`src/rtl/led_digit_buffer_if.sv`:
```
`default_nettype none
// ============================================================================
// Module   : led_digit_buffer_if
// Purpose  : Host-side write/shift/clear bus and scan outputs of led_digit_buffer.
// Revision : 1.0 - initial release
// ============================================================================
interface led_digit_buffer_if;
  logic       i_wr_valid;
  logic       o_wr_ready;
  logic [2:0] i_wr_addr;
  logic [4:0] i_wr_data;
  logic       i_shift_valid;
  logic [4:0] i_shift_data;
  logic       i_clear;
  logic [7:0] i_blink_mask;
  logic       o_busy;
  logic [2:0] o_cs_pointer;
  logic [4:0] o_dig_ctrl;
  logic       o_blank;
  logic       o_scan_tick;

  modport master (
    output i_wr_valid, i_wr_addr, i_wr_data, i_shift_valid, i_shift_data,
           i_clear, i_blink_mask,
    input  o_wr_ready, o_busy, o_cs_pointer, o_dig_ctrl, o_blank, o_scan_tick
  );

  modport slave (
    input  i_wr_valid, i_wr_addr, i_wr_data, i_shift_valid, i_shift_data,
           i_clear, i_blink_mask,
    output o_wr_ready, o_busy, o_cs_pointer, o_dig_ctrl, o_blank, o_scan_tick
  );
endinterface
`default_nettype wire

```
`src/rtl/led_digit_buffer.sv`:
```
`default_nettype none
// ============================================================================
// Module   : led_digit_buffer
// Purpose  : 8 x 5-bit digit store with random write, shift-in, clear sweep and
//            a free-running scan pointer. Optional blinking via LED_BLINK_EN.
// Revision : 1.0 - initial release
// ============================================================================
module led_digit_buffer #(
  parameter int F_CLK       = 50000000,
  parameter int F_SCAN      = 1000,
  parameter int BLINK_TICKS = 500
) (
  input  wire logic           i_clk,
  input  wire logic           i_rst,
  led_digit_buffer_if.slave   bus
);

  localparam int DIV = F_CLK / F_SCAN;
  localparam int PW  = (DIV > 2) ? $clog2(DIV) : 1;
  localparam logic [PW-1:0] DIV_LAST = PW'(DIV - 1);

  typedef enum logic [0:0] {
    S_IDLE  = 1'b0,
    S_CLEAR = 1'b1
  } state_t;

  state_t        state_q, state_d;
  logic [PW-1:0] presc_q, presc_d;
  logic          tick_q, tick_d;
  logic [2:0]    ptr_q, ptr_d;
  logic [2:0]    clr_idx_q, clr_idx_d;
  logic [4:0]    dig_q, dig_d;
  logic          busy_q, busy_d;
  logic [4:0]    mem_q [8];
  logic [4:0]    mem_d [8];
  logic          wr_ready;

  assign wr_ready = (state_q == S_IDLE) & ~bus.i_shift_valid & ~bus.i_clear & ~i_rst;

  always_comb begin
    presc_d = (presc_q == DIV_LAST) ? '0 : presc_q + PW'(1);
    // Registered tick lines up exactly with the cycle in which the count is DIV-1.
    tick_d  = (presc_d == DIV_LAST);
    ptr_d   = tick_q ? ptr_q + 3'd1 : ptr_q;
    dig_d   = mem_q[ptr_q];
  end

  always_comb begin
    state_d   = state_q;
    clr_idx_d = clr_idx_q;
    mem_d     = mem_q;
    case (state_q)
      S_IDLE: begin
        if (bus.i_clear) begin
          state_d   = S_CLEAR;
          clr_idx_d = 3'd0;
        end else if (bus.i_shift_valid) begin
          for (int k = 7; k > 0; k--) begin
            mem_d[k] = mem_q[k-1];
          end
          mem_d[0] = bus.i_shift_data;
        end else if (bus.i_wr_valid && wr_ready) begin
          mem_d[bus.i_wr_addr] = bus.i_wr_data;
        end
      end
      S_CLEAR: begin
        mem_d[clr_idx_q] = 5'h00;
        clr_idx_d        = clr_idx_q + 3'd1;
        if (clr_idx_q == 3'd7) begin
          state_d = S_IDLE;
        end
      end
      default: state_d = S_IDLE;
    endcase
    busy_d = (state_d == S_CLEAR);
  end

  always_ff @(posedge i_clk) begin
    if (i_rst) begin
      state_q   <= S_IDLE;
      presc_q   <= '0;
      tick_q    <= 1'b0;
      ptr_q     <= 3'd0;
      clr_idx_q <= 3'd0;
      dig_q     <= 5'h00;
      busy_q    <= 1'b0;
      for (int k = 0; k < 8; k++) begin
        mem_q[k] <= 5'h00;
      end
    end else begin
      state_q   <= state_d;
      presc_q   <= presc_d;
      tick_q    <= tick_d;
      ptr_q     <= ptr_d;
      clr_idx_q <= clr_idx_d;
      dig_q     <= dig_d;
      busy_q    <= busy_d;
      for (int k = 0; k < 8; k++) begin
        mem_q[k] <= mem_d[k];
      end
    end
  end

`ifdef LED_BLINK_EN
  localparam int BW = (BLINK_TICKS > 2) ? $clog2(BLINK_TICKS) : 1;
  localparam logic [BW-1:0] BLINK_LAST = BW'(BLINK_TICKS - 1);

  logic [BW-1:0] blink_cnt_q, blink_cnt_d;
  logic          phase_on_q, phase_on_d;
  logic          blank_q, blank_d;

  always_comb begin
    blink_cnt_d = blink_cnt_q;
    phase_on_d  = phase_on_q;
    if (tick_q) begin
      if (blink_cnt_q == BLINK_LAST) begin
        blink_cnt_d = '0;
        phase_on_d  = ~phase_on_q;
      end else begin
        blink_cnt_d = blink_cnt_q + BW'(1);
      end
    end
    // Sampled from the same pointer as dig_d so blank and digit stay paired.
    blank_d = bus.i_blink_mask[ptr_q] & ~phase_on_q;
  end

  always_ff @(posedge i_clk) begin
    if (i_rst) begin
      blink_cnt_q <= '0;
      phase_on_q  <= 1'b1;
      blank_q     <= 1'b0;
    end else begin
      blink_cnt_q <= blink_cnt_d;
      phase_on_q  <= phase_on_d;
      blank_q     <= blank_d;
    end
  end

  assign bus.o_blank = blank_q;
`else
  logic unused_blink;
  assign unused_blink = ^{bus.i_blink_mask, BLINK_TICKS[0]};
  assign bus.o_blank  = 1'b0;
`endif

  assign bus.o_wr_ready   = wr_ready;
  assign bus.o_busy       = busy_q;
  assign bus.o_cs_pointer = ptr_q;
  assign bus.o_dig_ctrl   = dig_q;
  assign bus.o_scan_tick  = tick_q;

endmodule
`default_nettype wire

```
`src/flat_wrapper.sv`:
```
// flat-port wrapper written by rule: the top's interface ports become plain ports
module led_digit_buffer_flat 
#(
  parameter int F_CLK       = 50000000,
  parameter int F_SCAN      = 1000,
  parameter int BLINK_TICKS = 500
)
  (i_clk, i_rst, bus_i_wr_valid, bus_i_wr_addr, bus_i_wr_data, bus_i_shift_valid, bus_i_shift_data, bus_i_clear, bus_i_blink_mask, bus_o_wr_ready, bus_o_busy, bus_o_cs_pointer, bus_o_dig_ctrl, bus_o_blank, bus_o_scan_tick);
  led_digit_buffer_if bus_i ();
  input  wire logic i_clk;
  input  wire logic i_rst;
  input wire logic [$bits(bus_i.i_wr_valid)-1:0] bus_i_wr_valid;
  input wire logic [$bits(bus_i.i_wr_addr)-1:0] bus_i_wr_addr;
  input wire logic [$bits(bus_i.i_wr_data)-1:0] bus_i_wr_data;
  input wire logic [$bits(bus_i.i_shift_valid)-1:0] bus_i_shift_valid;
  input wire logic [$bits(bus_i.i_shift_data)-1:0] bus_i_shift_data;
  input wire logic [$bits(bus_i.i_clear)-1:0] bus_i_clear;
  input wire logic [$bits(bus_i.i_blink_mask)-1:0] bus_i_blink_mask;
  output wire logic [$bits(bus_i.o_wr_ready)-1:0] bus_o_wr_ready;
  output wire logic [$bits(bus_i.o_busy)-1:0] bus_o_busy;
  output wire logic [$bits(bus_i.o_cs_pointer)-1:0] bus_o_cs_pointer;
  output wire logic [$bits(bus_i.o_dig_ctrl)-1:0] bus_o_dig_ctrl;
  output wire logic [$bits(bus_i.o_blank)-1:0] bus_o_blank;
  output wire logic [$bits(bus_i.o_scan_tick)-1:0] bus_o_scan_tick;
  assign bus_i.i_wr_valid = bus_i_wr_valid;
  assign bus_i.i_wr_addr = bus_i_wr_addr;
  assign bus_i.i_wr_data = bus_i_wr_data;
  assign bus_i.i_shift_valid = bus_i_shift_valid;
  assign bus_i.i_shift_data = bus_i_shift_data;
  assign bus_i.i_clear = bus_i_clear;
  assign bus_i.i_blink_mask = bus_i_blink_mask;
  assign bus_o_wr_ready = bus_i.o_wr_ready;
  assign bus_o_busy = bus_i.o_busy;
  assign bus_o_cs_pointer = bus_i.o_cs_pointer;
  assign bus_o_dig_ctrl = bus_i.o_dig_ctrl;
  assign bus_o_blank = bus_i.o_blank;
  assign bus_o_scan_tick = bus_i.o_scan_tick;
  led_digit_buffer #(.F_CLK(F_CLK), .F_SCAN(F_SCAN), .BLINK_TICKS(BLINK_TICKS)) u_core (.i_clk(i_clk), .i_rst(i_rst), .bus(bus_i));
endmodule
```
`config.mk`:
```
export PLATFORM = ihp-sg13g2
export DESIGN_NAME = led_digit_buffer_flat
export DESIGN_NICKNAME = d
export VERILOG_FILES = /design/src/rtl/led_digit_buffer_if.sv /design/src/rtl/led_digit_buffer.sv /design/src/flat_wrapper.sv
export SDC_FILE = /design/constraint.sdc
export NUM_CORES = 1
export LEC_CHECK = 0
export ABC_AREA = 1
export BUFFER_PORTS_ARGS = -buffer_cell sg13g2_buf_2
export CAP_MARGIN = 15
export CORE_MARGIN = 20
export CORE_UTILIZATION = 35
export CTS_CLUSTER_DIAMETER = 50
export DETAILED_ROUTE_END_ITERATION = 10
export HOLD_SLACK_MARGIN = 0.1
export PLACE_DENSITY = 0.51
export SETUP_SLACK_MARGIN = 0.3
export SLEW_MARGIN = 20
export SYNTH_ARGS = -nofsm -noshare
export SYNTH_HDL_FRONTEND = slang
export SYNTH_SLANG_ARGS = --single-unit
```
`constraint.sdc`:
```
create_clock -name i_clk -period 2.75 [get_ports i_clk]
set_clock_uncertainty 0.05 [all_clocks]
set_input_delay 0.4125 -clock i_clk [delete_from_list [all_inputs] [get_ports i_clk]]
set_output_delay 0.4125 -clock i_clk [all_outputs]
set_load 0.01 [all_outputs]
```
`ihp-sg13g2_excerpts/config.mk`:
```
# From ihp-sg13g2/config.mk (excerpt)
# The design's config.mk overrides what is set with ?=.
export DONT_USE_CELLS += \
sg13g2_lgcp_1 \
sg13g2_sighold \
sg13g2_slgcp_1 \
sg13g2_dfrbp_2
export CORE_MARGIN ?= 17.5
export PLACE_DENSITY ?= 0.65
export MIN_ROUTING_LAYER    ?= Metal2
export MAX_ROUTING_LAYER    ?= Metal5
```
`ihp-sg13g2_excerpts/tech.lef`:
```
# From ihp-sg13g2/lef/sg13g2_tech.lef (excerpt)
LAYER Metal2
  TYPE ROUTING ;
  DIRECTION VERTICAL ;
  PITCH 0.48 ;
  WIDTH 0.20 ;
END Metal2
LAYER Metal3
  TYPE ROUTING ;
  DIRECTION HORIZONTAL ;
  PITCH 0.42 ;
  WIDTH 0.20 ;
END Metal3
LAYER Metal4
  TYPE ROUTING ;
  DIRECTION VERTICAL ;
  PITCH 0.48 ;
  WIDTH 0.20 ;
END Metal4
LAYER Metal5
  TYPE ROUTING ;
  DIRECTION HORIZONTAL ;
  PITCH 0.42 ;
  WIDTH 0.20 ;
END Metal5
# From ihp-sg13g2/lef/sg13g2_stdcell.lef (excerpt)
SITE CoreSite
  CLASS CORE ;
  SIZE 0.48 BY 3.78 ;
END CoreSite
```
`ihp-sg13g2_excerpts/setRC.tcl`:
```
# From ihp-sg13g2/setRC.tcl (excerpt)
# kohm/um and pF/um, for estimates until the routed wires are extracted.
set_layer_rc -layer Metal2 -resistance 2.53519E-03 -capacitance 1.69121E-04
set_layer_rc -layer Metal3 -resistance 1.54329E-03 -capacitance 1.82832E-04
set_layer_rc -layer Metal4 -resistance 6.31424E-04 -capacitance 1.66454E-04
set_layer_rc -layer Metal5 -resistance 6.84051E-04 -capacitance 8.57431E-05
set_wire_rc -signal -resistance 2.07259E-03 -capacitance 1.73072E-04
set_wire_rc -clock -resistance 2.48603E-03 -capacitance 1.44812E-04
```
`ihp-sg13g2_excerpts/cells.lib`:
```
/* Parts of the Liberty data used for synthesis and timing (excerpt, values as in the source).
   Cells: for some kinds of gate, the type with the most total area after synthesis of the first
   run. Some cells of the worst setup path after layout of the first run are included. Some of that
   path's arcs have their delay table, with only the index points near the path's slews and loads.
   The other tables are samples, cut to their first index points. Everything else is left out. */
/* ihp-sg13g2/lib/sg13g2_stdcell_typ_1p20V_25C.lib */
library (sg13g2_stdcell_typ_1p20V_25C) {
  delay_model : table_lookup;
  capacitive_load_unit (1,pf);
  leakage_power_unit : "1pW";
  time_unit : "1ns";
  voltage_unit : "1V";
  input_threshold_pct_fall : 50;
  input_threshold_pct_rise : 50;
  nom_temperature : 25;
  nom_voltage : 1.2;
  output_threshold_pct_fall : 50;
  output_threshold_pct_rise : 50;
  slew_lower_threshold_pct_fall : 20;
  slew_lower_threshold_pct_rise : 20;
  slew_upper_threshold_pct_fall : 80;
  slew_upper_threshold_pct_rise : 80;
  operating_conditions (sg13g2_stdcell_typ_1p20V_25C) {
    process : 1;
    temperature : 25;
    voltage : 1.2;
  }
  power_lut_template (POWER_7x7ds1) {
    variable_1 : input_transition_time;
    variable_2 : total_output_net_capacitance;
  }
  lu_table_template (TIMING_DELAY_7x7ds1) {
    variable_1 : input_net_transition;
    variable_2 : total_output_net_capacitance;
  }
  power_lut_template (passive_POWER_7x1ds1) {
    variable_1 : input_transition_time;
  }
  cell (sg13g2_a22oi_1) {
    area : 10.8486;
    cell_leakage_power : 138.865;
    pin (Y) {
      direction : "output";
      function : "!((A1*A2)+(B1*B2))";
    }
    pin (A1) {
      direction : "input";
      capacitance : 0.00310361;
    }
    pin (A2) {
      direction : "input";
      capacitance : 0.00309569;
    }
    pin (B1) {
      direction : "input";
      capacitance : 0.00303787;
    }
    pin (B2) {
      direction : "input";
      capacitance : 0.00301539;
    }
  }
  cell (sg13g2_dfrbpq_1) {
    area : 48.9888;
    cell_leakage_power : 510.516;
    pin (Q) {
      direction : "output";
      function : "IQ";
      timing () {
        related_pin : "CLK";
        timing_sense : non_unate;
        timing_type : rising_edge;
        cell_rise (TIMING_DELAY_7x7ds1) {
          index_1 ("0.0186, 0.0966");
          index_2 ("0.001, 0.0234");
          values ( \
            "0.156312, 0.221556", \
            "0.193883, 0.259702" \
          );
        }
      }
    }
    pin (CLK) {
      direction : "input";
      capacitance : 0.00276968;
      internal_power () {
        rise_power (passive_POWER_7x1ds1) {
          index_1 ("0.0186, 0.0966, 0.174");
          values ( \
            "0.0110468, 0.0106605, 0.0106869" \
          );
        }
      }
    }
    pin (D) {
      direction : "input";
      capacitance : 0.00141962;
    }
    pin (RESET_B) {
      direction : "input";
      capacitance : 0.00508666;
    }
    ff (IQ,IQN) {
      clear : "RESET_B'";
      clocked_on : "CLK";
      next_state : "D";
    }
  }
  cell (sg13g2_nand2_1) {
    area : 7.2576;
    cell_leakage_power : 81.2456;
    pin (Y) {
      direction : "output";
      function : "!(A*B)";
      internal_power () {
        related_pin : "B";
        rise_power (POWER_7x7ds1) {
          index_1 ("0.0186, 0.0966");
          index_2 ("0.001, 0.0234, 0.039");
          values ( \
            "0.00191815, 0.00206323, 0.00203896", \
            "0.00176814, 0.00192937, 0.00193448" \
          );
        }
      }
    }
    pin (A) {
      direction : "input";
      capacitance : 0.00288593;
    }
    pin (B) {
      direction : "input";
      capacitance : 0.00297812;
    }
  }
  cell (sg13g2_nand2_2) {
    area : 10.8864;
    pin (Y) {
      direction : "output";
      function : "!(A*B)";
      timing () {
        related_pin : "A";
        timing_sense : negative_unate;
        timing_type : combinational;
        cell_rise (TIMING_DELAY_7x7ds1) {
          index_1 ("0.0186, 0.0966, 0.174");
          index_2 ("0.001, 0.0468");
          values ( \
            "0.0204448, 0.0866931", \
            "0.0389719, 0.129352", \
            "0.0479238, 0.162963" \
          );
        }
        cell_fall (TIMING_DELAY_7x7ds1) {
          index_1 ("0.0966, 0.174, 0.3294");
          index_2 ("0.001, 0.0468");
          values ( \
            "0.0486642, 0.169885", \
            "0.0604594, 0.205843", \
            "0.0763355, 0.262417" \
          );
        }
      }
    }
    pin (A) {
      direction : "input";
      capacitance : 0.00559162;
    }
    pin (B) {
      direction : "input";
      capacitance : 0.00571313;
    }
  }
  cell (sg13g2_nand4_1) {
    area : 10.8864;
    pin (Y) {
      direction : "output";
      function : "!(A*B*C*D)";
      timing () {
        related_pin : "A";
        timing_sense : negative_unate;
        timing_type : combinational;
        cell_fall (TIMING_DELAY_7x7ds1) {
          index_1 ("0.0966, 0.174");
          index_2 ("0.001, 0.0234");
          values ( \
            "0.0832838, 0.269501", \
            "0.101703, 0.302745" \
          );
        }
      }
    }
    pin (A) {
      direction : "input";
      capacitance : 0.00287103;
    }
    pin (B) {
      direction : "input";
      capacitance : 0.00301034;
    }
    pin (C) {
      direction : "input";
      capacitance : 0.00302907;
    }
    pin (D) {
      direction : "input";
      capacitance : 0.00299934;
    }
  }
  cell (sg13g2_nor2_2) {
    area : 10.8864;
    pin (Y) {
      direction : "output";
      function : "!(A+B)";
      timing () {
        related_pin : "A";
        timing_sense : negative_unate;
        timing_type : combinational;
        cell_rise (TIMING_DELAY_7x7ds1) {
          index_1 ("0.0186, 0.0966, 0.174");
          index_2 ("0.001, 0.0234");
          values ( \
            "0.0393946, 0.106203", \
            "0.0627281, 0.136898", \
            "0.0745904, 0.16073" \
          );
        }
      }
      timing () {
        related_pin : "B";
        timing_sense : negative_unate;
        timing_type : combinational;
        cell_rise (TIMING_DELAY_7x7ds1) {
          index_1 ("0.0186, 0.0966, 0.174, 0.3294, 0.6408");
          index_2 ("0.001, 0.0234, 0.039");
          values ( \
            "0.0310609, 0.0993172, 0.144975", \
            "0.0515849, 0.133242, 0.179925", \
            "0.062146, 0.161613, 0.212425", \
            "0.0767924, 0.204997, 0.266687", \
            "0.0960221, 0.26652, 0.346924" \
          );
        }
      }
    }
    pin (A) {
      direction : "input";
      capacitance : 0.00580332;
    }
    pin (B) {
      direction : "input";
      capacitance : 0.00560432;
    }
  }
  cell (sg13g2_nor3_2) {
    area : 16.3296;
    pin (Y) {
      direction : "output";
      function : "!(A+B+C)";
      timing () {
        related_pin : "C";
        timing_sense : negative_unate;
        timing_type : combinational;
        cell_rise (TIMING_DELAY_7x7ds1) {
          index_1 ("0.0966, 0.174, 0.3294");
          index_2 ("0.001, 0.0468");
          values ( \
            "0.0695274, 0.282839", \
            "0.0837911, 0.313448", \
            "0.103388, 0.372808" \
          );
        }
      }
    }
    pin (A) {
      direction : "input";
      capacitance : 0.00575969;
    }
    pin (B) {
      direction : "input";
      capacitance : 0.0057518;
    }
    pin (C) {
      direction : "input";
      capacitance : 0.00557185;
    }
  }
  cell (sg13g2_o21ai_1) {
    area : 9.072;
    cell_leakage_power : 126.64;
    pin (Y) {
      direction : "output";
      function : "!((A1+A2)*B1)";
    }
    pin (A1) {
      direction : "input";
      capacitance : 0.00337155;
    }
    pin (A2) {
      direction : "input";
      capacitance : 0.0033406;
    }
    pin (B1) {
      direction : "input";
      capacitance : 0.00320963;
    }
  }
}
```
### Word level (Yosys, flattened, before mapping)

Index checks and enable logic that the tools add are counted.

* bits of input ports: 26
* word-level logic and storage cells: 62
* register bits: 69

* equal/unequal tests: 6
* muxes and demuxes: 18
* magnitude comparators: 5
* bitwise operators: 12
* reductions and logical operators: 4
* add/sub/neg operators: 3

Operators with widths (count)
* $mux W40: 3
* $pmux W40 S2: 1
* $and A40 B40 Y40: 1
* $bwmux W40: 1
* $not A40 Y40: 1
* $eq A16 B16 Y1 const B: 2
* $demux W5 S3: 2
* $mux W5: 4
* $add A16 B1 Y16 const B: 1
* $mux W16: 1
* $bmux W5 S3: 1
* $ge A4 B4 Y1 const B: 3
* $not A3 Y4: 3
* $lt A4 B1 Y1 const B: 2
* $add A3 B1 Y3 const B: 2
* $pmux W3 S2: 1
* $ne A2 B2 Y1 const B: 2
* $not A1 Y1: 4
* $and A1 B1 Y1: 3
* $eq A3 B3 Y1 const B: 1
* $logic_and A1 B1 Y1: 3
* $mux W3: 1
* $ne A3 B3 Y1 const B: 1
* $mux W1: 2
* 2 further kinds: 2

### Logic depth before layout (Yosys ltp)

Gate-level depths: netlist of the first run.

* depth in word-level cells: 10
* mapped depth: 11

### Least setup slack after synthesis of the first run

No wires, ideal clock.

* path type: input-to-reg
* start: input port bus_i_shift_valid
* end: register u_core.mem_q[7] in the netlist's numbering
* data arrival time: 1225 ps
* required time: 2576 ps
* library setup time: 124 ps
* path slack: 1351 ps
* stages on the path: 10
* path through: buf_1 nor2_1 o21ai_1 nand2_1 inv_2 o21ai_1 or3_1 buf_1 a22oi_1 nor2_1

* longest elaborated chain between the ends: 7

RTL lines
* start: declaration: RTL line flat_wrapper.sv:15 `input wire logic [$bits(bus_i.i_shift_valid)-1:0] bus_i_shift_valid;`
* $not A1 Y1: RTL line led_digit_buffer.sv:38 `assign wr_ready = (state_q == S_IDLE) & ~bus.i_shift_valid & ~bus.i_clear & ~i_rst;`
* $and A1 B1 Y1 (3 in a row): RTL line led_digit_buffer.sv:38
* $logic_and A1 B1 Y1: RTL line led_digit_buffer.sv:62 `end else if (bus.i_wr_valid && wr_ready) begin`
* $ne A3 B3 Y1 (no source line)
* $reduce_and A2 Y1 (no source line)
* end signal: indexed assignment: RTL line led_digit_buffer.sv:99 `mem_q[k] <= mem_d[k];`
* end: declaration: RTL line led_digit_buffer.sv:34 `logic [4:0] mem_q [8];`

Several ways; a longest one is shown, not always the timed one. The select of a mux whose other input is x is not followed.
A chain may end at the register's enable or synchronous reset.

### Worst setup path in the final report of the first run

* start: register u_core.presc_q[0]
* end: register u_core.tick_q (netlist: u_core.bus.o_scan_tick)

* longest elaborated chain between the ends: 3

RTL lines
* start: declaration: RTL line led_digit_buffer.sv:28 `logic [PW-1:0] presc_q, presc_d;`
* start signal: assignment: RTL line led_digit_buffer.sv:92 `presc_q <= presc_d;`
* $add A16 B1 Y16 or $eq A16 B16 Y1 (tied branches): RTL line led_digit_buffer.sv:41 `presc_d = (presc_q == DIV_LAST) ? '0 : presc_q + PW'(1);`
* $mux W16 *: RTL line led_digit_buffer.sv:41
* $eq A16 B16 Y1 *: RTL line led_digit_buffer.sv:43 `tick_d = (presc_d == DIV_LAST);`
* end signal: assignment: RTL line led_digit_buffer.sv:93 `tick_q <= tick_d;`
* end: declaration: RTL line led_digit_buffer.sv:29 `logic tick_q, tick_d;`

Every way passes the cells marked *; elsewhere a longest branch is shown, timed or not.

### Cells and area after synthesis of the first run, for the excerpt's cell types

Instances and area
* dfrbpq_1: count 69, total area 3380.2 µm²
* nand2_1: count 73, total area 529.8 µm²
* a22oi_1: count 42, total area 455.6 µm²
* o21ai_1: count 43, total area 390.1 µm²
* nand2_2: count 10, total area 108.9 µm²
* nand4_1: count 6, total area 65.3 µm²
* nor3_2: count 3, total area 49.0 µm²
* nor2_2: count 4, total area 43.5 µm²
* types not in the excerpt (21): count 256, total area 2092.0 µm²
* all cells: count 506, total area 7114.5 µm²

### Slew, load and delay along the final worst setup path of the first run

With extracted wires. A load is pins plus wire; the timer also models wire resistance, so a delay can differ from the table's value at that load.

* path type: reg-to-reg
* launch clock arrival: 0.2997 ns

Arc by arc
* dfrbpq_1: pins CLK to Q, edge in and out rise to rise, wire delay to the input 0.0000 ns, input slew 0.0274 ns, fanout 4, output load 0.0210 pF, arc delay 0.2186 ns, arrival at the output 0.5183 ns
* nand2_2: pins B to Y, edge in and out rise to fall, wire delay to the input 0.0004 ns, input slew 0.0926 ns, fanout 3, output load 0.0186 pF, arc delay 0.0992 ns, arrival at the output 0.6178 ns
* nor2_2: pins A to Y, edge in and out fall to rise, wire delay to the input 0.0002 ns, input slew 0.0721 ns, fanout 4, output load 0.0199 pF, arc delay 0.1160 ns, arrival at the output 0.7340 ns
* nand4_1: pins A to Y, edge in and out rise to fall, wire delay to the input 0.0003 ns, input slew 0.1011 ns, fanout 2, output load 0.0124 pF, arc delay 0.1795 ns, arrival at the output 0.9138 ns
* nor3_2: pins C to Y, edge in and out fall to rise, wire delay to the input 0.0001 ns, input slew 0.1711 ns, fanout 4, output load 0.0195 pF, arc delay 0.1758 ns, arrival at the output 1.0896 ns
* nand4_1: pins A to Y, edge in and out rise to fall, wire delay to the input 0.0003 ns, input slew 0.1676 ns, fanout 4, output load 0.0210 pF, arc delay 0.2782 ns, arrival at the output 1.3681 ns
* nor2_2: pins B to Y, edge in and out fall to rise, wire delay to the input 0.0002 ns, input slew 0.2677 ns, fanout 2, output load 0.0140 pF, arc delay 0.1384 ns, arrival at the output 1.5068 ns
* nand2_2: pins A to Y, edge in and out rise to fall, wire delay to the input 0.0001 ns, input slew 0.1142 ns, fanout 2, output load 0.0096 pF, arc delay 0.0752 ns, arrival at the output 1.5821 ns
* nand2_2: pins A to Y, edge in and out fall to rise, wire delay to the input 0.0001 ns, input slew 0.0548 ns, fanout 1, output load 0.0100 pF, arc delay 0.0443 ns, arrival at the output 1.6265 ns
* nand2_2: pins B to Y, edge in and out rise to fall, wire delay to the input 0.0001 ns, input slew 0.0379 ns, fanout 1, output load 0.0073 pF, arc delay 0.0535 ns, arrival at the output 1.6801 ns
* nor2_2: pins B to Y, edge in and out fall to rise, wire delay to the input 0.0001 ns, input slew 0.0384 ns, fanout 1, output load 0.0109 pF, arc delay 0.0680 ns, arrival at the output 1.7481 ns

* data arrival time: 1.7483 ns
* required time: 2.8699 ns
* path slack: 1.1216 ns

==> out/qor.yml, run 1 <==
outcome:
  violations: "fanout limit"
  outcome: "complete, but fails checks"
drt:
  drt-metal2-wl_mm: 7.711
  dr_total_vias: 3672
  wl_metal4_um: 374
  drt_iter0_markers: 222
  drt_first_pass_iters: 4
  postRouteAntennaNets: 0
  post-route-drc-count: 0
  viasPerCell: 5.942
  avgRoutedWirePerCell_um: 24.22
  postRouteWirelength_mm: 14.97
  metal3_length_mm: 6.871
cts:
  htreeDepth: 4
  cts_resized: 0
  postCtsHoldBufs: 0
  cts_setup_buffers: 0
  root_buffer: "buf_8"
  clock_path_buffers: 2
  clk_latency_ns: 0.30
  clk_transition_reported_paths_ns: 0.03
  cts_buffers: 17
  cts.sinks: 69
  cts_tree: "done"
pwr:
  p_per_area_nw_per_um2: 324.7
  leakage_nw: 737.8
  finalPower_mw: 2.788
  peakVddDrop_v: 0.002499
min_path:
  worstHoldPathType: "primary input to flip-flop"
logic_synthesis:
  syn_inst: 506
  synth.avg_cell_area_um2: 14.06
  ys_warn_count: 1
  ys_seq_elements: 69
  synthesis.area_um2: 7116
  ys_seq_area_share_pct: 47.51
  netlist-cell-type-count: 29
sta:
  finalSetupTns_ns: 0
  fin_ws_ns: 1.122
  worst_pin_slew_ns: 0.5594
  drv_fanout: 1
  slew_headroom_pct: 77.69
  layout_min_cycle_time_ns: 1.628
  report.final.slew_viol_count: 0
  rsz0062_at_grt: "no"
  setup-violations-final: 0
  max_freq_mhz: 614.1
  fin_crit_sh_pct: 59.21
  hold_viol_final: 0
final_layout:
  num_antenna_cells: 0
  mostFrequentLayoutCells: "nand2_1, dfrbpq_1, tiehi"
  syn_to_final_growth_pct: 20.65
  final_common_cell: "nand2_1"
  nets: 635
  drive_gt1_share_pct: 10.36
global_route:
  first_global_vias: 3705
  antenna_found_initial: 0
  overflow: 0
  grt_usage_pct: 6.140
  grt_max_degree: 17
  grt_pass1_wl_mm: 23.16
setup_path:
  arrival_ns: 1.75
  cp_common_cell: "nand2_2"
  worstSetupStartpointType: "flip-flop"
  crit_path_end_kind: "flip-flop"
  worstSetupPathType: "flip-flop to flip-flop"
  cp_max_fo: 4
  max_stage_delay_ns: 0.28
  cp_cell_sequence: "nand2_2 > nor2_2 > nand4_1 > nor3_2 > nand4_1 > nor2_2 > nand2_2 > nand2_2 > nand2_2 > nor2_2"
  required_ns: 2.87
  worst_path_max_delay_cell: "nand4_1"
floorplan:
  die_x_um: 182.6
  die_y_um: 182.6
  coreArea_um2: 19870
  initial_core_util_pct: 35.81
  num_rows: 37
  n_tap_cell: 0
  die_area_um2: 33340
  io_pins: 38
place:
  dp_hpwl_mm: 11.59
  portBuffers: 28
  place_congestion: 0.4809
  preCtsSetupSlack_ns: 0.8716
flow_run:
  max-cap-violations: 0
## flip-flops by register name (all words and copies together) (netlist names)
| signal | cells |
|---|---|
| u_core.mem_q | 40 |
| u_core.presc_q | 16 |
| u_core.bus.o_dig_ctrl | 5 |
| u_core.bus.o_cs_pointer | 3 |
| u_core.clr_idx_q | 3 |
| u_core.bus.o_scan_tick | 1 |
| u_core.state_q | 1 |
## metal layers
metal | track usage [%] | vias to the layer above | share of wire, %
Metal5 | 0 | - | 0.094
Metal4 | 0 | 6 | 2.5
Metal3 | 10.19 | 78 | 46
Metal2 | 14.89 | 1681 | 52
Metal1 | - | 1907 | -
## power breakdown
part / total, mW / internal (mW) / switching, mW
registers: 1.39 / 1.38 / 0.00849
logic: 0.144 / 0.0398 / 0.104
clock network: 1.26 / 0.882 / 0.374
## stage by stage
stage                     cell area, um^2  util, %  std cells  hold WS, ns
after detailed placement             7777    39.13        590       0.2474
after CTS                            8586    43.21        618       0.2324
after floorplan                      7610        -        574       0.2147
after global placement               7777    39.13        590       0.2315
final                                8586    43.21        618       0.2444
after global routing                 8586    43.21        618       0.2422
## cell usage after synthesis
library cell / n / area [um^2]
a21oi_1: 45 / 408.2
nand2b_2: 1 / 14.52
xnor2_1: 1 / 14.52
or3_1: 3 / 38.10
nor4_1: 2 / 21.77
inv_1: 48 / 261.3
inv_2: 1 / 7.258
and2_1: 2 / 18.14
xor2_1: 1 / 14.52
a21o_1: 4 / 50.80
nor3_1: 17 / 154.2
and3_1: 2 / 25.40
nor2_2: 4 / 43.55
dfrbpq_1: 69 / 3380
nor3_2: 3 / 48.99
nand2_2: 10 / 108.9
nand3b_1: 2 / 25.40
a22oi_1: 42 / 455.6
nand2b_1: 24 / 217.7
a221oi_1: 6 / 87.09
nor2_1: 46 / 333.8
nand4_1: 6 / 65.32
o21ai_1: 43 / 390.1
tielo: 1 / 7.258
tiehi: 1 / 7.258
nor2b_1: 10 / 90.72
buf_1: 33 / 239.5
nand3_1: 6 / 54.43
nand2_1: 73 / 529.8
## cells by family (layout without fill, tap and decap cells)
logic type	after synthesis	after routing	share of synthesized area, %
flops	69	69	47.51
xor+xnor	2	2	0.4080
compound gates	140	140	19.56
buf+inv	82	126	7.141
other cells	2	70	0.2040
simple gates	211	211	25.17
## final cells by class
type / instances / area [um^2]
fillers: 1265 / 11290
flip-flops and latches: 69 / 3380
multi-input cells: 353 / 3213
clock buffers: 17 / 749.3
tie cells: 70 / 508.0
repair buffers: 49 / 406.4
inverters: 49 / 268.5
clock inverters: 11 / 59.88
## critical path: cells and delay by family, from the launching register on
family	cells	cell delay, ns
and+or+nand+nor	10	1.24
DFF	1	0.22
## final timing paths
check / start / end / slack [ns] / depth (start not counted)
setup reg to reg: u_core.presc_q[0] / u_core.bus.o_scan_tick / 1.12 / 10
hold reg to reg: u_core.presc_q[0] / u_core.presc_q[0] / 0.25 / 1
setup / recovery: u_core.presc_q[0] / u_core.bus.o_scan_tick / 1.12 / 10
hold / removal: i_rst / u_core.presc_q[13] / 0.24 / 2
Power figures use the tool's default switching activity.
==> inputs of run 2 (changes only) <==
PLACE_DENSITY = 0.53   (was 0.51)
clock period = 1.35 ns   (was 2.75 ns; I/O delays follow)
==> run 2 against run 1 <==
  * The flow finishes with violations (fanout limit, setup timing)
  * Power grew 110%
  * Final cell count rose by 12%
  * Highest routed layer unchanged
  * Setup slack worse by 1.2 ns
  * First-iteration DRC count shrank 17%
  * Critical path type unchanged
  * Sequential share of layout area decreased by 4.4 points
  * Critical path depth grew 5
==> out/qor.yml, run 2 (same netlist as run 1, synthesis figures left out) <==
place:
  place_area_um2: 8183  # was 7777 um^2
  place_congestion: 0.4954  # was 0.4809
  preCtsSetupSlack_ns: -0.03616  # was 0.8716 ns
  dp_hpwl_mm: 11.85  # was 11.59 mm
  portBuffers: 28  # unchanged
  dp_cells: 626  # was 590
floorplan:
  io_pins: 38  # unchanged
  die_x_um: 182.6  # unchanged
  num_rows: 37  # unchanged
  coreArea_um2: 19870  # unchanged
  n_tap_cell: 0  # unchanged
  die_y_um: 182.6  # unchanged
  die_area_um2: 33340  # unchanged
  initial_core_util_pct: 35.81  # unchanged
cts:
  cts_buffers: 17  # unchanged
  root_buffer: "buf_8"  # unchanged
  cts_tree: "done"  # unchanged
  clk_latency_ns: 0.29  # was 0.30 ns
  htreeDepth: 4  # unchanged
  clk_transition_reported_paths_ns: 0.03  # about the same
  clock_path_buffers: 2  # unchanged
  cts.sinks: 69  # unchanged
final_layout:
  fillCellCount: 1205  # was 1265
  top_register: "u_core.mem_q"  # unchanged
  largest_register_ffs: 40  # unchanged
  num_antenna_cells: 0  # unchanged
  drive_gt1_share_pct: 25.36  # was 10.36%
  nets: 711  # was 635
  finalNonFillerCells: 694  # was 618
  syn_to_final_growth_pct: 36.28  # was 20.65%
  mostFrequentLayoutCells: "buf_1, tiehi, dfrbpq_1"  # was nand2_1, dfrbpq_1, tiehi
  finalInstanceArea_um2: 9698  # was 8586 um^2
drt:
  postRouteWirelength_mm: 15.78  # was 14.97 mm
  avgRoutedWirePerCell_um: 22.74  # was 24.22 um
  metal3_length_mm: 7.008  # was 6.871 mm
  viasPerCell: 5.612  # was 5.942
  drt_iter0_markers: 184  # was 222
  dr_total_vias: 3895  # was 3672
  drt_first_pass_iters: 4  # unchanged
  wl_metal4_um: 398  # was 374 um
  postRouteAntennaNets: 0  # unchanged
  drt-metal2-wl_mm: 8.357  # was 7.711 mm
  post-route-drc-count: 0  # unchanged
global_route:
  grt_pass1_wl_mm: 25.00  # was 23.16 mm
  first_global_vias: 3953  # was 3705
  antenna_found_initial: 0  # unchanged
  grt_usage_pct: 6.555  # was 6.140%
  overflow: 0  # unchanged
  grt_max_degree: 17  # unchanged
sta:
  hold_viol_final: 0  # unchanged
  report.final.slew_viol_count: 0  # unchanged
  slew_headroom_pct: 89.76  # was 77.69%
  layout_min_cycle_time_ns: 1.403  # was 1.628 ns
  worst_pin_slew_ns: 0.2567  # was 0.5594 ns
  rsz0062_at_grt: "yes"  # was no
  fin_crit_sh_pct: 103.9  # was 59.21%
  drv_fanout: 1  # unchanged
  finalSetupTns_ns: -0.05306  # was 0 ns
  max_freq_mhz: 712.7  # was 614.1 MHz
  fin_ws_ns: -0.05306  # was 1.122 ns
  setup-violations-final: 1  # was 0
outcome:
  violations: "fanout limit, setup timing"  # was fanout limit
  outcome: "complete, but fails checks"  # unchanged
setup_path:
  r2r-end: "u_core.presc_q[4]"  # was u_core.bus.o_scan_tick
  rr_startpoint: "u_core.presc_q[3]"  # was u_core.presc_q[0]
  rr_worst_depth: 15  # was 10
  r2r_setup_slack_ns: -0.05  # was 1.12 ns
  worstSetupStartpointType: "flip-flop"  # unchanged
  crit_path_end_kind: "flip-flop"  # unchanged
  arrival_ns: 1.53  # was 1.75 ns
  required_ns: 1.48  # was 2.87 ns
  cp_max_fo: 3  # was 4
  worstSetupPathType: "flip-flop to flip-flop"  # unchanged
pwr:
  peakVddDrop_v: 0.03123  # was 0.002499 V
  swShare_pct: 17.65  # was 17.44%
  clkPwrFrac_pct: 44.2  # was 45.1%
  comb_power_share_pct: 6.7  # was 5.2%
  intPower_mw: 4.745  # was 2.301 mW
  power_frac_seq_pct: 49.1  # was 49.8%
  p_per_area_nw_per_um2: 594.2  # was 324.7 nW/um^2
  leakage_nw: 683.2  # was 737.8 nW
  finalPower_mw: 5.763  # was 2.788 mW
  switching_power_mw: 1.017  # was 0.4863 mW
min_path:
  hold_end: "u_core.clr_idx_q[1]"  # was u_core.presc_q[13]
  hold_depth: 4  # was 2
  worstHoldPathType: "primary input to flip-flop"  # unchanged
  holdCritStartpoint: "bus_i_clear"  # was i_rst
flow_run:
  max-cap-violations: 0  # unchanged
==> run 2: worst max path at each step <==
stage | startpoint | to | slack [ns] | cells past startpoint
after global routing | u_core.presc_q[3] | u_core.presc_q[4] | -0.13 | 15
final | u_core.presc_q[3] | u_core.presc_q[4] | -0.05 | 15
after detailed placement | u_core.presc_q[1] | u_core.bus.o_scan_tick | -0.04 | 11
after CTS | u_core.presc_q[0] | u_core.bus.o_scan_tick | 0.004 | 11
after floorplan | u_core.presc_q[0] | u_core.bus.o_scan_tick | 0.08 | 10
after global placement | u_core.presc_q[1] | u_core.bus.o_scan_tick | -0.02 | 11
==> run 2: what timing repair did <==
item / 4_1_cts / 5_1_grt
setup buffers: 22 / 17
pin swaps: 16 / 24
gates resized for setup: 39 / 51
hold buffers: 1 / 0
hold endpoints to repair: 1 / 0
cloned: 0 / 0
endpoints found under the setup margin: 57 / 56
==> run 2: power groups by stage <==
stage          Combinational [mW]  Clock, mW  Sequential, mW
6_report                    0.388       2.55            2.83
4_1_cts                     0.357       2.59            2.83
5_1_grt                     0.432       2.68            2.83
3_5_place_dp                0.331          0            2.85
2_1_floorplan               0.221          0            2.85
3_3_place_gp                0.327          0            2.85
==> run 2: critical path: stages (launching register included) <==
cell and delay [ns]:
dfrbpq_2 0.19, nand2_2 0.07, nor3_2 0.13, buf_1 0.09
buf_1 0.07, buf_1 0.07, buf_1 0.07, buf_1 0.07
buf_1 0.07, buf_1 0.06, buf_1 0.06, buf_1 0.07
buf_1 0.06, buf_2 0.07, buf_2 0.07, nor3_2 0.03
==> run 2: through the flow <==
step | utilization (%) | hold slack [ns]
after floorplan | - | 0.1985
after global placement | 41.18 | 0.2461
after detailed placement | 41.18 | 0.2509
after CTS | 46.84 | 0.1071
after global routing | 48.80 | 0.1206
final | 48.80 | 0.1147
==> run 2: metal layers <==
| metal | up-vias | track usage (%) | part of all wire [%] |
|---|---|---|---|
| Metal1 | 2058 | - | - |
| Metal5 | - | 0 | 0.089 |
| Metal2 | 1747 | 16.00 | 53 |
| Metal4 | 2 | 0 | 2.5 |
| Metal3 | 88 | 10.80 | 44 |
==> run 2: layout make-up <==
cell class                 count  area (um^2)  area share [%]
clock buffer                  17        749.3           7.727
clock inverter                11        59.88          0.6174
inverter                      49        321.1           3.312
multi-input combinational    353         3563           36.74
sequential                    69         3393           34.99
tie                           70        508.0           5.239
timing repair buffer         125         1103           11.38
